This design was run with a modified .lib file in place of the original IHP SG13G2 PDK's. Gate delays, capacitances and power were changed (see the excerpt below), so these are not the results of the original IHP SG13G2. The PDK's .lef, .gds and wire RC files are unchanged.

[src/rtl/param_fifo.sv]
// param_fifo: single-clock synchronous FIFO with registered read data,
// occupancy count, threshold flags and overflow/underflow reporting.
// Optional build macro: PARAM_FIFO_STICKY_ERR_EN makes overflow/underflow
// sticky until reset; without it they are one-cycle pulses.
//
// Request semantics: push and pop are requests with no ready signal.
// A pop is accepted when the FIFO is not empty. A push is accepted when
// the FIFO is not full, or when a pop is accepted in the same cycle.
// A request that is not accepted has no effect on storage, pointers or
// data_out, and is reported one cycle later on overflow/underflow.
// Read data appears on data_out with en=1 one cycle after an accepted pop.
module param_fifo #(
  parameter int DATA_W    = 8,
  parameter int DEPTH     = 16,
  parameter int AFULL_TH  = DEPTH - 2,
  parameter int AEMPTY_TH = 2
) (
  input  logic                     clk,
  input  logic                     reset,
  input  logic [DATA_W-1:0]        data_in,
  input  logic                     push,
  input  logic                     pop,
  output logic [DATA_W-1:0]        data_out,
  output logic                     en,
  output logic                     fifo_full,
  output logic                     fifo_empty,
  output logic                     almost_full,
  output logic                     almost_empty,
  output logic [$clog2(DEPTH):0]   count,
  output logic                     overflow,
  output logic                     underflow
);

  localparam int AW = $clog2(DEPTH);
  localparam int CW = AW + 1;

  localparam logic [CW-1:0] DEPTH_C     = CW'(DEPTH);
  localparam logic [CW-1:0] AFULL_TH_C  = CW'(AFULL_TH);
  localparam logic [CW-1:0] AEMPTY_TH_C = CW'(AEMPTY_TH);

  logic [DATA_W-1:0] mem [DEPTH];
  logic [AW-1:0]     wr_ptr;
  logic [AW-1:0]     rd_ptr;
  logic [CW-1:0]     count_next;
  logic              pop_ok;
  logic              push_ok;
  logic              push_rej;
  logic              pop_rej;

  // Acceptance decisions and next occupancy.
  always_comb begin
    pop_ok     = 1'b0;
    push_ok    = 1'b0;
    push_rej   = 1'b0;
    pop_rej    = 1'b0;
    count_next = count;
    pop_ok     = pop && !fifo_empty;
    push_ok    = push && (!fifo_full || pop_ok);
    push_rej   = push && !push_ok;
    pop_rej    = pop && !pop_ok;
    if (push_ok && !pop_ok) begin
      count_next = count + CW'(1);
    end else if (pop_ok && !push_ok) begin
      count_next = count - CW'(1);
    end
  end

  // Storage write; contents are not reset. When full with push+pop the
  // write pointer equals the read pointer, so the new word lands in the
  // slot being read this cycle (the read below still sees the old word).
  always_ff @(posedge clk) begin
    if (push_ok) begin
      mem[wr_ptr] <= data_in;
    end
  end

  // Pointers, count, registered flags and registered read data.
  always_ff @(posedge clk or negedge reset) begin
    if (!reset) begin
      wr_ptr       <= '0;
      rd_ptr       <= '0;
      count        <= '0;
      data_out     <= '0;
      en           <= 1'b0;
      fifo_full    <= 1'b0;
      fifo_empty   <= 1'b1;
      almost_full  <= 1'b0;
      almost_empty <= 1'b0;
    end else begin
      count        <= count_next;
      fifo_full    <= (count_next == DEPTH_C);
      fifo_empty   <= (count_next == '0);
      almost_full  <= (count_next >= AFULL_TH_C);
      almost_empty <= (count_next <= AEMPTY_TH_C);
      en           <= pop_ok;
      if (push_ok) begin
        wr_ptr <= wr_ptr + AW'(1);
      end
      if (pop_ok) begin
        data_out <= mem[rd_ptr];
        rd_ptr   <= rd_ptr + AW'(1);
      end
    end
  end

  // Rejected-request reporting.
  always_ff @(posedge clk or negedge reset) begin
    if (!reset) begin
      overflow  <= 1'b0;
      underflow <= 1'b0;
    end else begin
`ifdef PARAM_FIFO_STICKY_ERR_EN
      overflow  <= overflow  | push_rej;
      underflow <= underflow | pop_rej;
`else
      overflow  <= push_rej;
      underflow <= pop_rej;
`endif
    end
  end

endmodule
[config.mk]
export PLATFORM = ihp-sg13g2
export DESIGN_NAME = param_fifo
export DESIGN_NICKNAME = d
export VERILOG_FILES = /design/src/rtl/param_fifo.sv
export SDC_FILE = /design/constraint.sdc
export NUM_CORES = 1
export LEC_CHECK = 0
export BUFFER_PORTS_ARGS = -buffer_cell sg13g2_buf_4
export CAP_MARGIN = 10
export CORE_MARGIN = 20
export CORE_UTILIZATION = 55
export DETAILED_ROUTE_END_ITERATION = 8
export LIB_FILES = /design/modified/sg13g2_stdcell_typ_1p20V_25C.lib
export PLACE_DENSITY = 0.75
export RECOVER_POWER = 50
export SYNTH_ARGS = -nofsm -noshare
export SYNTH_HDL_FRONTEND = slang
export SYNTH_SLANG_ARGS = --single-unit
export TNS_END_PERCENT = 100
[constraint.sdc]
create_clock -name clk -period 1.2 [get_ports clk]
set_input_delay 0.12 -clock clk [delete_from_list [all_inputs] [get_ports clk]]
set_output_delay 0.12 -clock clk [all_outputs]
set_load 0.05 [all_outputs]
[ihp-sg13g2_excerpts/config.mk]
# Excerpt of ihp-sg13g2/config.mk
# The design's config.mk overrides what is set with ?=.
export DONT_USE_CELLS += \
sg13g2_lgcp_1 \
sg13g2_sighold \
sg13g2_slgcp_1 \
sg13g2_dfrbp_2
export IO_PLACER_V ?= Metal2
export IO_PLACER_H ?= Metal3
export MIN_ROUTING_LAYER    ?= Metal2
export MAX_ROUTING_LAYER    ?= Metal5
[ihp-sg13g2_excerpts/tech.lef]
# Excerpt of ihp-sg13g2/lef/sg13g2_tech.lef
LAYER Metal1
  TYPE ROUTING ;
  DIRECTION HORIZONTAL ;
  PITCH 0.42 ;
  WIDTH 0.16 ;
END Metal1
LAYER Metal2
  TYPE ROUTING ;
  DIRECTION VERTICAL ;
  PITCH 0.48 ;
  WIDTH 0.20 ;
END Metal2
LAYER Metal3
  TYPE ROUTING ;
  DIRECTION HORIZONTAL ;
  PITCH 0.42 ;
  WIDTH 0.20 ;
END Metal3
LAYER Metal4
  TYPE ROUTING ;
  DIRECTION VERTICAL ;
  PITCH 0.48 ;
  WIDTH 0.20 ;
END Metal4
LAYER Metal5
  TYPE ROUTING ;
  DIRECTION HORIZONTAL ;
  PITCH 0.42 ;
  WIDTH 0.20 ;
END Metal5
# Excerpt of ihp-sg13g2/lef/sg13g2_stdcell.lef
SITE CoreSite
  CLASS CORE ;
  SIZE 0.48 BY 3.78 ;
END CoreSite
[ihp-sg13g2_excerpts/setRC.tcl]
# Excerpt of ihp-sg13g2/setRC.tcl
# Resistance in kohm and capacitance in pF, per um of wire. Final timing uses extracted values instead.
set_layer_rc -layer Metal2 -resistance 2.53519E-03 -capacitance 1.69121E-04
set_layer_rc -layer Metal3 -resistance 1.54329E-03 -capacitance 1.82832E-04
set_layer_rc -layer Metal4 -resistance 6.31424E-04 -capacitance 1.66454E-04
set_layer_rc -layer Metal5 -resistance 6.84051E-04 -capacitance 8.57431E-05
set_wire_rc -signal -resistance 2.07259E-03 -capacitance 1.73072E-04
set_wire_rc -clock -resistance 2.48603E-03 -capacitance 1.44812E-04
[ihp-sg13g2_excerpts/modified/cells.lib]
/* modified .lib (not the original values) */
/* An excerpt, not the whole library; the values are the modified ones that the flow read. Cells:
   for some kinds of gate, the type with the most instances after synthesis. Some cells of the worst
   setup path after synthesis are included. Delay tables are given for some arcs of that path, cut
   to the rows and columns near its slews and loads. Where several tables fit an arc's edges, the
   slowest sets its delay; tables that set no delay on this path are left out. The other tables are
   samples, cut to their first index points. Everything else is left out. */
/* /design/modified/sg13g2_stdcell_typ_1p20V_25C.lib (modified) */
library (sg13g2_stdcell_typ_1p20V_25C) {
  delay_model : table_lookup;
  capacitive_load_unit (1,pf);
  leakage_power_unit : "1pW";
  time_unit : "1ns";
  voltage_unit : "1V";
  nom_voltage : 1.2;
  power_lut_template (POWER_7x7ds1) {
    variable_1 : input_transition_time;
    variable_2 : total_output_net_capacitance;
  }
  lu_table_template (TIMING_DELAY_7x7ds1) {
    variable_1 : input_net_transition;
    variable_2 : total_output_net_capacitance;
  }
  power_lut_template (passive_POWER_7x1ds1) {
    variable_1 : input_transition_time;
  }
  cell (sg13g2_a21o_1) {
    area : 12.7008;
    pin (X) {
      direction : "output";
      function : "((A1*A2)+B1)";
      max_capacitance : 0.3;
      timing () {
        related_pin : "B1";
        timing_sense : positive_unate;
        timing_type : combinational;
        when : "(A1 * !A2)";
        cell_rise (TIMING_DELAY_7x7ds1) {
          index_1 ("0.0966, 0.174");
          index_2 ("0.001, 0.0234");
          values ( \
            "0.109555, 0.195044", \
            "0.136332, 0.224761" \
          );
        }
        cell_fall (TIMING_DELAY_7x7ds1) {
          index_1 ("0.0966, 0.174");
          index_2 ("0.001, 0.0234");
          values ( \
            "0.154413, 0.236294", \
            "0.184159, 0.267954" \
          );
        }
      }
    }
    pin (A1) {
      direction : "input";
      capacitance : 0.00217406;
      rise_capacitance : 0.00216798;
      fall_capacitance : 0.00218015;
    }
    pin (A2) {
      direction : "input";
      capacitance : 0.00224587;
      rise_capacitance : 0.00228111;
      fall_capacitance : 0.00221062;
    }
    pin (B1) {
      direction : "input";
      capacitance : 0.0021053;
      rise_capacitance : 0.00215677;
      fall_capacitance : 0.00205385;
    }
  }
  cell (sg13g2_a221oi_1) {
    area : 14.5152;
    pin (Y) {
      direction : "output";
      function : "!((A1*A2)+(B1*B2)+C1)";
      max_capacitance : 0.3;
      timing () {
        related_pin : "B1";
        timing_sense : negative_unate;
        timing_type : combinational;
        when : "(A1 * !A2 * B2 * !C1)";
        cell_rise (TIMING_DELAY_7x7ds1) {
          index_1 ("0.0186, 0.0966, 0.174");
          index_2 ("0.001, 0.0234");
          values ( \
            "0.120249, 0.373252", \
            "0.153852, 0.410697", \
            "0.178398, 0.443415" \
          );
        }
      }
    }
    pin (A1) {
      direction : "input";
      capacitance : 0.00237324;
      rise_capacitance : 0.002353;
      fall_capacitance : 0.00239348;
    }
    pin (A2) {
      direction : "input";
      capacitance : 0.00240198;
      rise_capacitance : 0.00244061;
      fall_capacitance : 0.00236335;
    }
    pin (B1) {
      direction : "input";
      capacitance : 0.00233962;
      rise_capacitance : 0.00233297;
      fall_capacitance : 0.00234628;
    }
    pin (B2) {
      direction : "input";
      capacitance : 0.00241647;
      rise_capacitance : 0.0024682;
      fall_capacitance : 0.00236475;
    }
    pin (C1) {
      direction : "input";
      capacitance : 0.00228472;
      rise_capacitance : 0.0023467;
      fall_capacitance : 0.00222274;
    }
  }
  cell (sg13g2_a22oi_1) {
    area : 10.8486;
    cell_leakage_power : 177.747;
    pin (Y) {
      direction : "output";
      function : "!((A1*A2)+(B1*B2))";
      max_capacitance : 0.3;
    }
    pin (A1) {
      direction : "input";
      capacitance : 0.00248289;
      rise_capacitance : 0.00246446;
      fall_capacitance : 0.00250132;
    }
    pin (A2) {
      direction : "input";
      capacitance : 0.00247655;
      rise_capacitance : 0.00251765;
      fall_capacitance : 0.00243546;
    }
    pin (B1) {
      direction : "input";
      capacitance : 0.0024303;
      rise_capacitance : 0.00254004;
      fall_capacitance : 0.00232056;
    }
    pin (B2) {
      direction : "input";
      capacitance : 0.00241231;
      rise_capacitance : 0.00246303;
      fall_capacitance : 0.0023616;
    }
  }
  cell (sg13g2_and2_1) {
    area : 9.072;
    cell_leakage_power : 166.508;
    pin (X) {
      direction : "output";
      function : "(A*B)";
      max_capacitance : 0.3;
      timing () {
        related_pin : "A";
        timing_sense : positive_unate;
        timing_type : combinational;
        cell_rise (TIMING_DELAY_7x7ds1) {
          index_1 ("0.0186, 0.0966");
          index_2 ("0.001, 0.0234");
          values ( \
            "0.0629826, 0.128328", \
            "0.0935628, 0.159833" \
          );
        }
      }
    }
    pin (A) {
      direction : "input";
      capacitance : 0.00180522;
      rise_capacitance : 0.0018065;
      fall_capacitance : 0.00180393;
    }
    pin (B) {
      direction : "input";
      capacitance : 0.00180065;
      rise_capacitance : 0.00183854;
      fall_capacitance : 0.00176275;
    }
  }
  cell (sg13g2_buf_1) {
    area : 7.2576;
    cell_leakage_power : 130.174;
    pin (X) {
      direction : "output";
      function : "A";
      max_capacitance : 0.3;
    }
    pin (A) {
      direction : "input";
      capacitance : 0.00194652;
      rise_capacitance : 0.00197175;
      fall_capacitance : 0.00192128;
    }
  }
  cell (sg13g2_buf_4) {
    area : 14.5152;
    pin (X) {
      direction : "output";
      function : "A";
      max_capacitance : 1.2;
      timing () {
        related_pin : "A";
        timing_sense : positive_unate;
        timing_type : combinational;
        cell_fall (TIMING_DELAY_7x7ds1) {
          index_1 ("0.0186, 0.0966");
          index_2 ("0.001, 0.0936");
          values ( \
            "0.0512046, 0.10385", \
            "0.081873, 0.135345" \
          );
        }
      }
    }
    pin (A) {
      direction : "input";
      capacitance : 0.00318385;
      rise_capacitance : 0.00331891;
      fall_capacitance : 0.00304879;
    }
  }
  cell (sg13g2_dfrbpq_1) {
    area : 48.9888;
    cell_leakage_power : 1036.35;
    pin (Q) {
      direction : "output";
      function : "IQ";
      max_capacitance : 0.3;
      timing () {
        related_pin : "CLK";
        timing_sense : non_unate;
        timing_type : rising_edge;
        cell_fall (TIMING_DELAY_7x7ds1) {
          index_1 ("0.0186, 0.0966, 0.174");
          index_2 ("0.0234, 0.039, 0.0648");
          values ( \
            "0.156838, 0.182798, 0.225644", \
            "0.18514, 0.211202, 0.254026", \
            "0.20408, 0.230114, 0.272924" \
          );
        }
      }
    }
    pin (CLK) {
      direction : "input";
      capacitance : 0.00196647;
      rise_capacitance : 0.00210824;
      fall_capacitance : 0.00180108;
      internal_power () {
        rise_power (passive_POWER_7x1ds1) {
          index_1 ("0.0186, 0.0966");
          values ( \
            "0.0100526, 0.00970106" \
          );
        }
      }
    }
    pin (D) {
      direction : "input";
      capacitance : 0.00100793;
      rise_capacitance : 0.00100077;
      fall_capacitance : 0.0010151;
    }
    pin (RESET_B) {
      direction : "input";
      capacitance : 0.00361153;
      rise_capacitance : 0.00361858;
      fall_capacitance : 0.00360565;
    }
    ff (IQ,IQN) {
      clear : "RESET_B'";
      clocked_on : "CLK";
      next_state : "D";
    }
  }
  cell (sg13g2_inv_1) {
    area : 5.4432;
    cell_leakage_power : 60.4831;
    pin (Y) {
      direction : "output";
      function : "!(A)";
      max_capacitance : 0.3;
      timing () {
        related_pin : "A";
        timing_sense : negative_unate;
        timing_type : combinational;
        cell_rise (TIMING_DELAY_7x7ds1) {
          index_1 ("0.0186, 0.0966");
          index_2 ("0.001, 0.0234");
          values ( \
            "0.0203591, 0.0840479", \
            "0.0394351, 0.126105" \
          );
        }
      }
    }
    pin (A) {
      direction : "input";
      capacitance : 0.00272408;
      rise_capacitance : 0.00277324;
      fall_capacitance : 0.00267492;
    }
  }
  cell (sg13g2_mux2_1) {
    area : 18.144;
    cell_leakage_power : 266.046;
    pin (X) {
      direction : "output";
      function : "(!S*A0)+(S*A1)";
      max_capacitance : 0.3;
      timing () {
        related_pin : "A1";
        timing_sense : positive_unate;
        timing_type : combinational;
        cell_fall (TIMING_DELAY_7x7ds1) {
          index_1 ("0.0186, 0.0966, 0.174");
          index_2 ("0.001, 0.0234");
          values ( \
            "0.126092, 0.223298", \
            "0.167278, 0.265768", \
            "0.198509, 0.299762" \
          );
        }
      }
      internal_power () {
        related_pin : "S";
        rise_power (POWER_7x7ds1) {
          index_1 ("0.0186, 0.0966, 0.174");
          index_2 ("0.001, 0.0234, 0.039");
          values ( \
            "0.0100752, 0.0104977, 0.0105282", \
            "0.00997383, 0.0103749, 0.0104397", \
            "0.0099392, 0.0102617, 0.01033" \
          );
        }
      }
    }
    pin (A0) {
      direction : "input";
      capacitance : 0.00239127;
      rise_capacitance : 0.00242779;
      fall_capacitance : 0.00235475;
    }
    pin (A1) {
      direction : "input";
      capacitance : 0.00248076;
      rise_capacitance : 0.00251713;
      fall_capacitance : 0.0024444;
    }
    pin (S) {
      direction : "input";
      capacitance : 0.00434327;
      rise_capacitance : 0.00438307;
      fall_capacitance : 0.00430347;
    }
  }
  cell (sg13g2_nand3_1) {
    area : 9.072;
    cell_leakage_power : 127.29;
    pin (Y) {
      direction : "output";
      function : "!(A*B*C)";
      max_capacitance : 0.3;
      timing () {
        related_pin : "A";
        timing_sense : negative_unate;
        timing_type : combinational;
        cell_rise (TIMING_DELAY_7x7ds1) {
          index_1 ("0.0186, 0.0966");
          index_2 ("0.001, 0.0234");
          values ( \
            "0.0187016, 0.0652527", \
            "0.0359848, 0.0966286" \
          );
        }
      }
      internal_power () {
        related_pin : "C";
        rise_power (POWER_7x7ds1) {
          index_1 ("0.0186, 0.0966");
          index_2 ("0.001, 0.0234");
          values ( \
            "0.00197911, 0.00198914", \
            "0.00180045, 0.00189936" \
          );
        }
      }
    }
    pin (A) {
      direction : "input";
      capacitance : 0.00195824;
      rise_capacitance : 0.0019827;
      fall_capacitance : 0.00193378;
    }
    pin (B) {
      direction : "input";
      capacitance : 0.00204645;
      rise_capacitance : 0.00211814;
      fall_capacitance : 0.00197477;
    }
    pin (C) {
      direction : "input";
      capacitance : 0.00202584;
      rise_capacitance : 0.00210817;
      fall_capacitance : 0.0019435;
    }
  }
  cell (sg13g2_nor2_1) {
    area : 7.2576;
    cell_leakage_power : 114.434;
    pin (Y) {
      direction : "output";
      function : "!(A+B)";
      max_capacitance : 0.3;
      timing () {
        related_pin : "A";
        timing_sense : negative_unate;
        timing_type : combinational;
        cell_rise (TIMING_DELAY_7x7ds1) {
          index_1 ("0.0186, 0.0966, 0.174");
          index_2 ("0.001, 0.0234");
          values ( \
            "0.0381726, 0.157354", \
            "0.0597056, 0.185676", \
            "0.0714059, 0.210388" \
          );
        }
      }
    }
    pin (A) {
      direction : "input";
      capacitance : 0.00228051;
      rise_capacitance : 0.00225914;
      fall_capacitance : 0.00230189;
    }
    pin (B) {
      direction : "input";
      capacitance : 0.00218929;
      rise_capacitance : 0.00224458;
      fall_capacitance : 0.00213401;
    }
  }
  cell (sg13g2_o21ai_1) {
    area : 9.072;
    cell_leakage_power : 216.554;
    pin (Y) {
      direction : "output";
      function : "!((A1+A2)*B1)";
      max_capacitance : 0.3;
      timing () {
        related_pin : "A1";
        timing_sense : negative_unate;
        timing_type : combinational;
        cell_rise (TIMING_DELAY_7x7ds1) {
          index_1 ("0.0186, 0.0966");
          index_2 ("0.001, 0.0234");
          values ( \
            "0.0574837, 0.192319", \
            "0.0819995, 0.220188" \
          );
        }
      }
    }
    pin (A1) {
      direction : "input";
      capacitance : 0.00236009;
      rise_capacitance : 0.00242493;
      fall_capacitance : 0.00229524;
    }
    pin (A2) {
      direction : "input";
      capacitance : 0.00233842;
      rise_capacitance : 0.00246928;
      fall_capacitance : 0.00220756;
    }
    pin (B1) {
      direction : "input";
      capacitance : 0.00224674;
      rise_capacitance : 0.00230973;
      fall_capacitance : 0.00218375;
    }
  }
  cell (sg13g2_or2_1) {
    area : 9.072;
    cell_leakage_power : 136.725;
    pin (X) {
      direction : "output";
      function : "(A+B)";
      max_capacitance : 0.3;
      timing () {
        related_pin : "A";
        timing_sense : positive_unate;
        timing_type : combinational;
        cell_rise (TIMING_DELAY_7x7ds1) {
          index_1 ("0.0186, 0.0966, 0.174");
          index_2 ("0.001, 0.0234, 0.039");
          values ( \
            "0.072713, 0.15782, 0.213848", \
            "0.120654, 0.206436, 0.262533", \
            "0.151571, 0.238475, 0.294519" \
          );
        }
      }
    }
    pin (A) {
      direction : "input";
      capacitance : 0.00199969;
      rise_capacitance : 0.00199203;
      fall_capacitance : 0.00200733;
    }
    pin (B) {
      direction : "input";
      capacitance : 0.00186067;
      rise_capacitance : 0.00190266;
      fall_capacitance : 0.00181867;
    }
  }
  cell (sg13g2_tiehi) {
    area : 7.2576;
    cell_leakage_power : 112.648;
    pin (L_HI) {
      direction : "output";
      function : "1";
    }
  }
  cell (sg13g2_xnor2_1) {
    area : 14.5152;
    cell_leakage_power : 350.581;
    pin (Y) {
      direction : "output";
      function : "!(A^B)";
      max_capacitance : 0.3;
      timing () {
        related_pin : "A";
        timing_sense : non_unate;
        timing_type : combinational;
        cell_rise (TIMING_DELAY_7x7ds1) {
          index_1 ("0.0186, 0.0966");
          index_2 ("0.001, 0.0234, 0.039");
          values ( \
            "0.0429729, 0.147268, 0.218314", \
            "0.0647309, 0.172681, 0.244014" \
          );
        }
      }
    }
    pin (A) {
      direction : "input";
      capacitance : 0.0037666;
      rise_capacitance : 0.00378884;
      fall_capacitance : 0.00374436;
    }
    pin (B) {
      direction : "input";
      capacitance : 0.00340917;
      rise_capacitance : 0.00342344;
      fall_capacitance : 0.0033949;
    }
  }
}
Results with the modified .lib:
## Yosys cells after proc, flatten, opt, wreduce, memory -nomap -nowiden

Memory sizes are Yosys's and may differ from the RTL's. A register that Yosys moved wholly into a read port is not among the register bits.
Index checks and enable logic that the tools add are counted.

- Bits in registers: 20
- Bits in writable memories: 128
- Memories: 1

Memory list:

| memory | depth | width | rd ports | clocked after memory_dff | write ports | line | source |
|---|---|---|---|---|---|---|---|
| mem | 16 | 8 | 1 | 1 | 1 | 41 | `logic [DATA_W-1:0] mem [DEPTH];` |

- Add/subtract/negate cells: 4
- Magnitude comparators: 2
- Equal/unequal tests: 1
- Muxes and demuxes: 4
- Reduce and logical (&&, ||, !) cells: 13

Operators by type and width:

| operator | count |
|---|---|
| two-way mux 5 bit | 2 |
| adder 4 x 1 -> 4 bit (second input constant) | 2 |
| logical AND 1 bit | 6 |
| adder 5 x 1 -> 5 bit (second input constant) | 1 |
| == test 5 bit (second input constant) | 1 |
| >= comparator 5 x 4 -> 1 bit (second input constant) | 1 |
| <= comparator 5 x 2 -> 1 bit (second input constant) | 1 |
| logical NOT 1 bit | 5 |
| logical NOT 5 bit | 1 |
| subtractor 5 x 1 -> 5 bit (second input constant) | 1 |
| two-way mux 1 bit | 2 |
| logical OR 1 bit | 1 |

## Longest topological paths before layout

- Depth after elaboration: 9
- Gate-level depth with buffers: 8
- Mapped depth without buffers: 5

## Worst setup path before layout

Ideal clock, no wire load.

- Kind: reg-to-reg
- Start: reg fifo_full
- End: reg fifo_empty
- Arrival time: 0.909 ns
- Required time: 1.111 ns
- Slack: 0.202 ns
- Cell stages (with the launch flop): 6
- Path buffers: 1
- Clock period less this slack: 0.998 ns
- Cell sequence: dfrbpq_1 > a21o_1 > buf_4 > mux2_1 > a221oi_1 > a21o_1

- Cells in the longest elaborated chain, start to end: 8
- Elaborated cells on any way between the ends: 9
- Classes of those cells: 2 x mux; 7 x reduce/logical

RTL lines:

| what | line | source |
|---|---|---|
| start: declaration | 25 | `output logic fifo_full,` |
| start signal: assignment | 91 | `fifo_full <= (count_next == DEPTH_C);` |
| logical NOT 1 bit (*) | 58 | `push_ok = push && (!fifo_full \|\| pop_ok);` |
| logical OR 1 bit (*) | 58 |  |
| logical AND 1 bit (*) | 58 |  |
| logical NOT 1 bit | 63 | `end else if (pop_ok && !push_ok) begin` |
| logical AND 1 bit | 63 |  |
| two-way mux 5 bit | 63 |  |
| two-way mux 5 bit (*) | 61 | `if (push_ok && !pop_ok) begin` |
| logical NOT 5 bit (*) | 92 | `fifo_empty <= (count_next == '0);` |
| end signal: assignment | 92 |  |
| end: declaration | 26 | `output logic fifo_empty,` |

Mark *: on every way between the ends. The rest lies on a longest branch, timed or not.
A chain may end at the register's enable or synchronous reset.

## Worst setup path after layout

- Start: in pop
- End: mem mem[10][4]

- Cells in the longest elaborated chain, start to end: 5

RTL lines:

| what | line | source |
|---|---|---|
| start: declaration | 22 | `input logic pop,` |
| logical AND 1 bit | 57 | `pop_ok = pop && !fifo_empty;` |
| logical OR 1 bit | 58 |  |
| logical AND 1 bit | 58 |  |
| two-way mux 1 bit | 72 | `if (push_ok) begin` |
| two-way mux 1 bit (implied by the code) | 73 | `mem[wr_ptr] <= data_in;` |
| end: declaration | 41 |  |

No other way between the ends.

## The excerpt's cells in the synthesized netlist

Cells by type:

| library cell | count | area (um^2) |
|---|---|---|
| dfrbpq_1 | 156 | 7,642.3 |
| mux2_1 | 150 | 2,721.6 |
| buf_1 | 27 | 196.0 |
| nand3_1 | 22 | 199.6 |
| buf_4 | 16 | 232.2 |
| nor2_1 | 13 | 94.3 |
| xnor2_1 | 10 | 145.2 |
| a22oi_1 | 7 | 75.9 |
| inv_1 | 7 | 38.1 |
| o21ai_1 | 5 | 45.4 |
| and2_1 | 4 | 36.3 |
| a21o_1 | 3 | 38.1 |
| or2_1 | 3 | 27.2 |
| a221oi_1 | 2 | 29.0 |
| tiehi | 1 | 7.3 |
| other types (17) | 102 | 1,809.0 |
| all cells | 528 | 13,337.4 |

## Slew, load and delay along the worst setup path after synthesis

Ideal clock, no wire load.

- Kind: reg-to-reg
- Launch clock arrival: 0.0000 ns

Arcs:

| library cell | timing arc | transitions | slew at the input (ns) | fanout | output load (pF) | arc delay (ns) |
|---|---|---|---|---|---|---|
| dfrbpq_1 | CLK -> Q | rise -> fall | 0.0000 | 4 | 0.0585 | 0.2084 |
| a21o_1 | B1 -> X | fall -> fall | 0.1374 | 1 | 0.0030 | 0.1777 |
| buf_4 | A -> X | fall -> fall | 0.0378 | 7 | 0.0175 | 0.0682 |
| mux2_1 | A1 -> X | fall -> fall | 0.0238 | 2 | 0.0057 | 0.1494 |
| a221oi_1 | B1 -> Y | fall -> rise | 0.0559 | 2 | 0.0044 | 0.1749 |
| a21o_1 | B1 -> X | rise -> rise | 0.1565 | 1 | 0.0010 | 0.1303 |

- Arrival time: 0.9089 ns
- Required time: 1.1106 ns
- Slack: 0.2018 ns

Results with the modified .lib:
==> flow_summary.toml <==
[final_layout]
syn2layout_area_growth_pct = 20.4
layout.filler_cells = 1010
diodes = 0
fin_nets = 763
final_common_cell = "dfrbpq_1"
final_util_pct = 68.3
final_cell_mix = "dfrbpq_1, mux2_1, tiehi, buf_1, buf_8"
drive_above_1_share_pct = 9.30
instances_no_fill = 753

[floorplan]
rows = 40
dieArea_mm2 = 0.0383
taps = 0
pin_count = 32
core_area_mm2 = 0.0235
fp.dieW_um = 196
start_util_pct = 56.7
die_h_um = 196

[sta]
finalHoldViolCount = 0
skew_ps = 4.32
max_freq_mhz = 874
rsz0062_at_grt = "no"
setup_viol = 0
maxSlewViolCount = 0
finalCritPeriodShare_pct = 95.4
worst_pin_slew_ps = 263
fin_tns_setup_ps = 0
worst_slack_ps = 55.3
fanout_violations = 1
fin_crit_ps = 1140
relSlewSlack_pct = 89.5

[placed_design]
place_ws_ps = 51.4
dp_hpwl_um = 16400
dp.cells = 697
globalplace.congestion = 0.484
numPortBuffers = 31

[routing]
route.vias.total = 4560
wl_metal3_um = 9740
metal2_length_um = 12100
drt-total-wl_um = 22500
drt_iter0_drc = 223
final_antenna_net_count = 0
route.detailed.drc = 0
dr.pass1.iters = 4
vias_per_cell = 6.06
wl_per_cell_um = 29.9
route.metal4.wl_um = 684

[clocking]
cts_buffers = 49
htreeDepth = 5
clkTransAtPathRegs_ps = 20
cts.sinks = 156
clock_latency_ps = 280
cts_tree = "done"
cts.path.max_buffers = 3
ctsRootBufferMaster = "buf_8"

[critical_path]
cp.required_ps = 1380
endpoint_kind = "register"
critPathBufInv = 5
reg2reg_depth = 6
reg2reg_to = "data_out[5]$_DFFE_PN0P_"
slowest_delay_ps = 290
start_kind = "primary input"
worstPathArrival_ps = 1330
cpMostUsedCell = "buf_1"
critPathMaxFanout = 8
worstPathCellList = "dlygate4sd3_1 -> buf_4 -> nand2_1 -> a21oi_2 -> buf_1 -> buf_1 -> nand3_1 -> buf_1 -> mux2_1"
cp_slowest_cell = "dlygate4sd3_1"
path_delay_family = "buffers and inverters"
r2r_start = "rd_ptr[0]$_DFFE_PN0P_"
crit_type = "in -> reg"
r2r_slack_ps = 80

[min_path]
holdPathEnd = "mem[1][3]$_DFFE_PP_"
hold_depth = 2
min-delay-start = "data_in[3]"
hold_class = "in -> reg"

[synth]
synthCells = 528
ys.flop_type = "dfrbpq_1"
syn_area_per_cell_um2 = 25.3
ys_types = 32
syn_area_mm2 = 0.0133
ys_seq_elements = 156
synth_warnings = 1
ys_seq_area_share_pct = 57.3

[power]
power_density_mw_per_mm2 = 1370
p_leak_nw = 1060
ir_drop_mv = 11.8

[status]
outcome = "finished with violations"
failed_checks = "max-fanout violations"

[global_routing]
grt_max_degree = 17
gr-total-overflow = 0
grt_pass1_wl_um = 35600
antenna_found_initial = 0
grt_usage_pct = 8.01
grt_pass1_vias = 5001

[job]
maxCapViolations = 0
## cells by family (layout without fill, tap and decap cells)
kind of cell           count (synthesis)  count (layout)  share of synthesized area [%]
AO/OA/AOI/OAI                         22              22                           1.79
flip-flops                           156             156                           57.3
AND/OR/NAND/NOR                       94              94                           6.41
XOR/XNOR                              12              12                           1.31
multiplexers                         178             178                           28.4
other                                  1             128                         0.0544
buffers and inverters                 65             163                           4.73
## metrics by stage
stage	instance area, um2	hold WS [ps]	total power [mW]
floorplan	14300	181	14.9
global placement	14600	191	16.2
detailed placement	14600	192	16.4
CTS	16200	42.5	22.3
global route	16100	33.7	22.9
finish	16100	57.9	22.1
## final cells by class
class | instances | area, um2 | share of cell area, %
Timing Repair Buffer | 103 | 862 | 5.37
Clock buffer | 53 | 1530 | 9.55
Inverter | 7 | 38.1 | 0.237
Sequential cell | 156 | 7640 | 47.6
Tie cell | 128 | 929 | 5.78
Multi-Input combinational cell | 306 | 5060 | 31.5
## worst max-delay path by stage
| stage | from | endpoint | slack [ps] | cells after the start |
|---|---|---|---|---|
| after floorplan | fifo_full$_DFF_PN0_ | fifo_empty$_DFF_PN1_ | 200 | 5 |
| after global placement | rd_ptr[1]$_DFFE_PN0P_ | data_out[0]$_DFFE_PN0P_ | 50 | 6 |
| after detailed placement | rd_ptr[1]$_DFFE_PN0P_ | data_out[0]$_DFFE_PN0P_ | 50 | 6 |
| after CTS | rd_ptr[1]$_DFFE_PN0P_ | data_out[6]$_DFFE_PN0P_ | 40 | 6 |
| after global routing | pop | mem[10][4]$_DFFE_PP_ | 0.6 | 9 |
| final | pop | mem[10][4]$_DFFE_PP_ | 60 | 9 |
## timing repair
action / 4_1_cts / 5_1_grt
hold buffers: 3 / 0
resized for setup: 0 / 1
hold endpoints to repair: 6 / 0
setup buffers: 0 / 0
endpoints found under the setup margin: 0 / 3
## power by group
part | internal [mW] | switching, mW | total (mW)
Sequential | 9.46 | 0.911 | 10.4
Combinational | 3.62 | 2.15 | 5.77
Clock | 4.40 | 1.51 | 5.91
Total | 17.5 | 4.57 | 22.1
## routing by layer
| metal | track usage, % | share of wire (%) | up-vias |
|---|---|---|---|
| Metal5 | 0 | 0 | - |
| Metal4 | 0.138 | 3.0 | 0 |
| Metal3 | 12.7 | 43 | 105 |
| Metal2 | 20.0 | 54 | 2081 |
| Metal1 | - | - | 2374 |
## cell usage after synthesis, types with 3 or more instances
cell type  number  area (um2)
dfrbpq_1      156        7640
mux2_1        150        2720
mux4_1         28        1070
buf_1          27         196
nand3_1        22         200
nand2_1        17         123
buf_4          16         232
nand4_1        14         152
buf_2          13         118
nor2_1         13        94.3
xnor2_1        10         145
a22oi_1         7        75.9
inv_1           7        38.1
nor3_1          6        54.4
nor2b_1         5        45.4
o21ai_1         5        45.4
a21oi_1         4        36.3
and2_1          4        36.3
nand2b_1        4        36.3
a21o_1          3        38.1
or2_1           3        27.2
## state kept, by name, indices dropped and copies added (netlist names)
signal        flops
rd_ptr            4
underflow         1
mem             128
count             5
en                1
fifo_full         1
wr_ptr            4
almost_full       1
data_out          8
overflow          1
fifo_empty        1
almost_empty      1
Power figures use the tool's default switching activity.
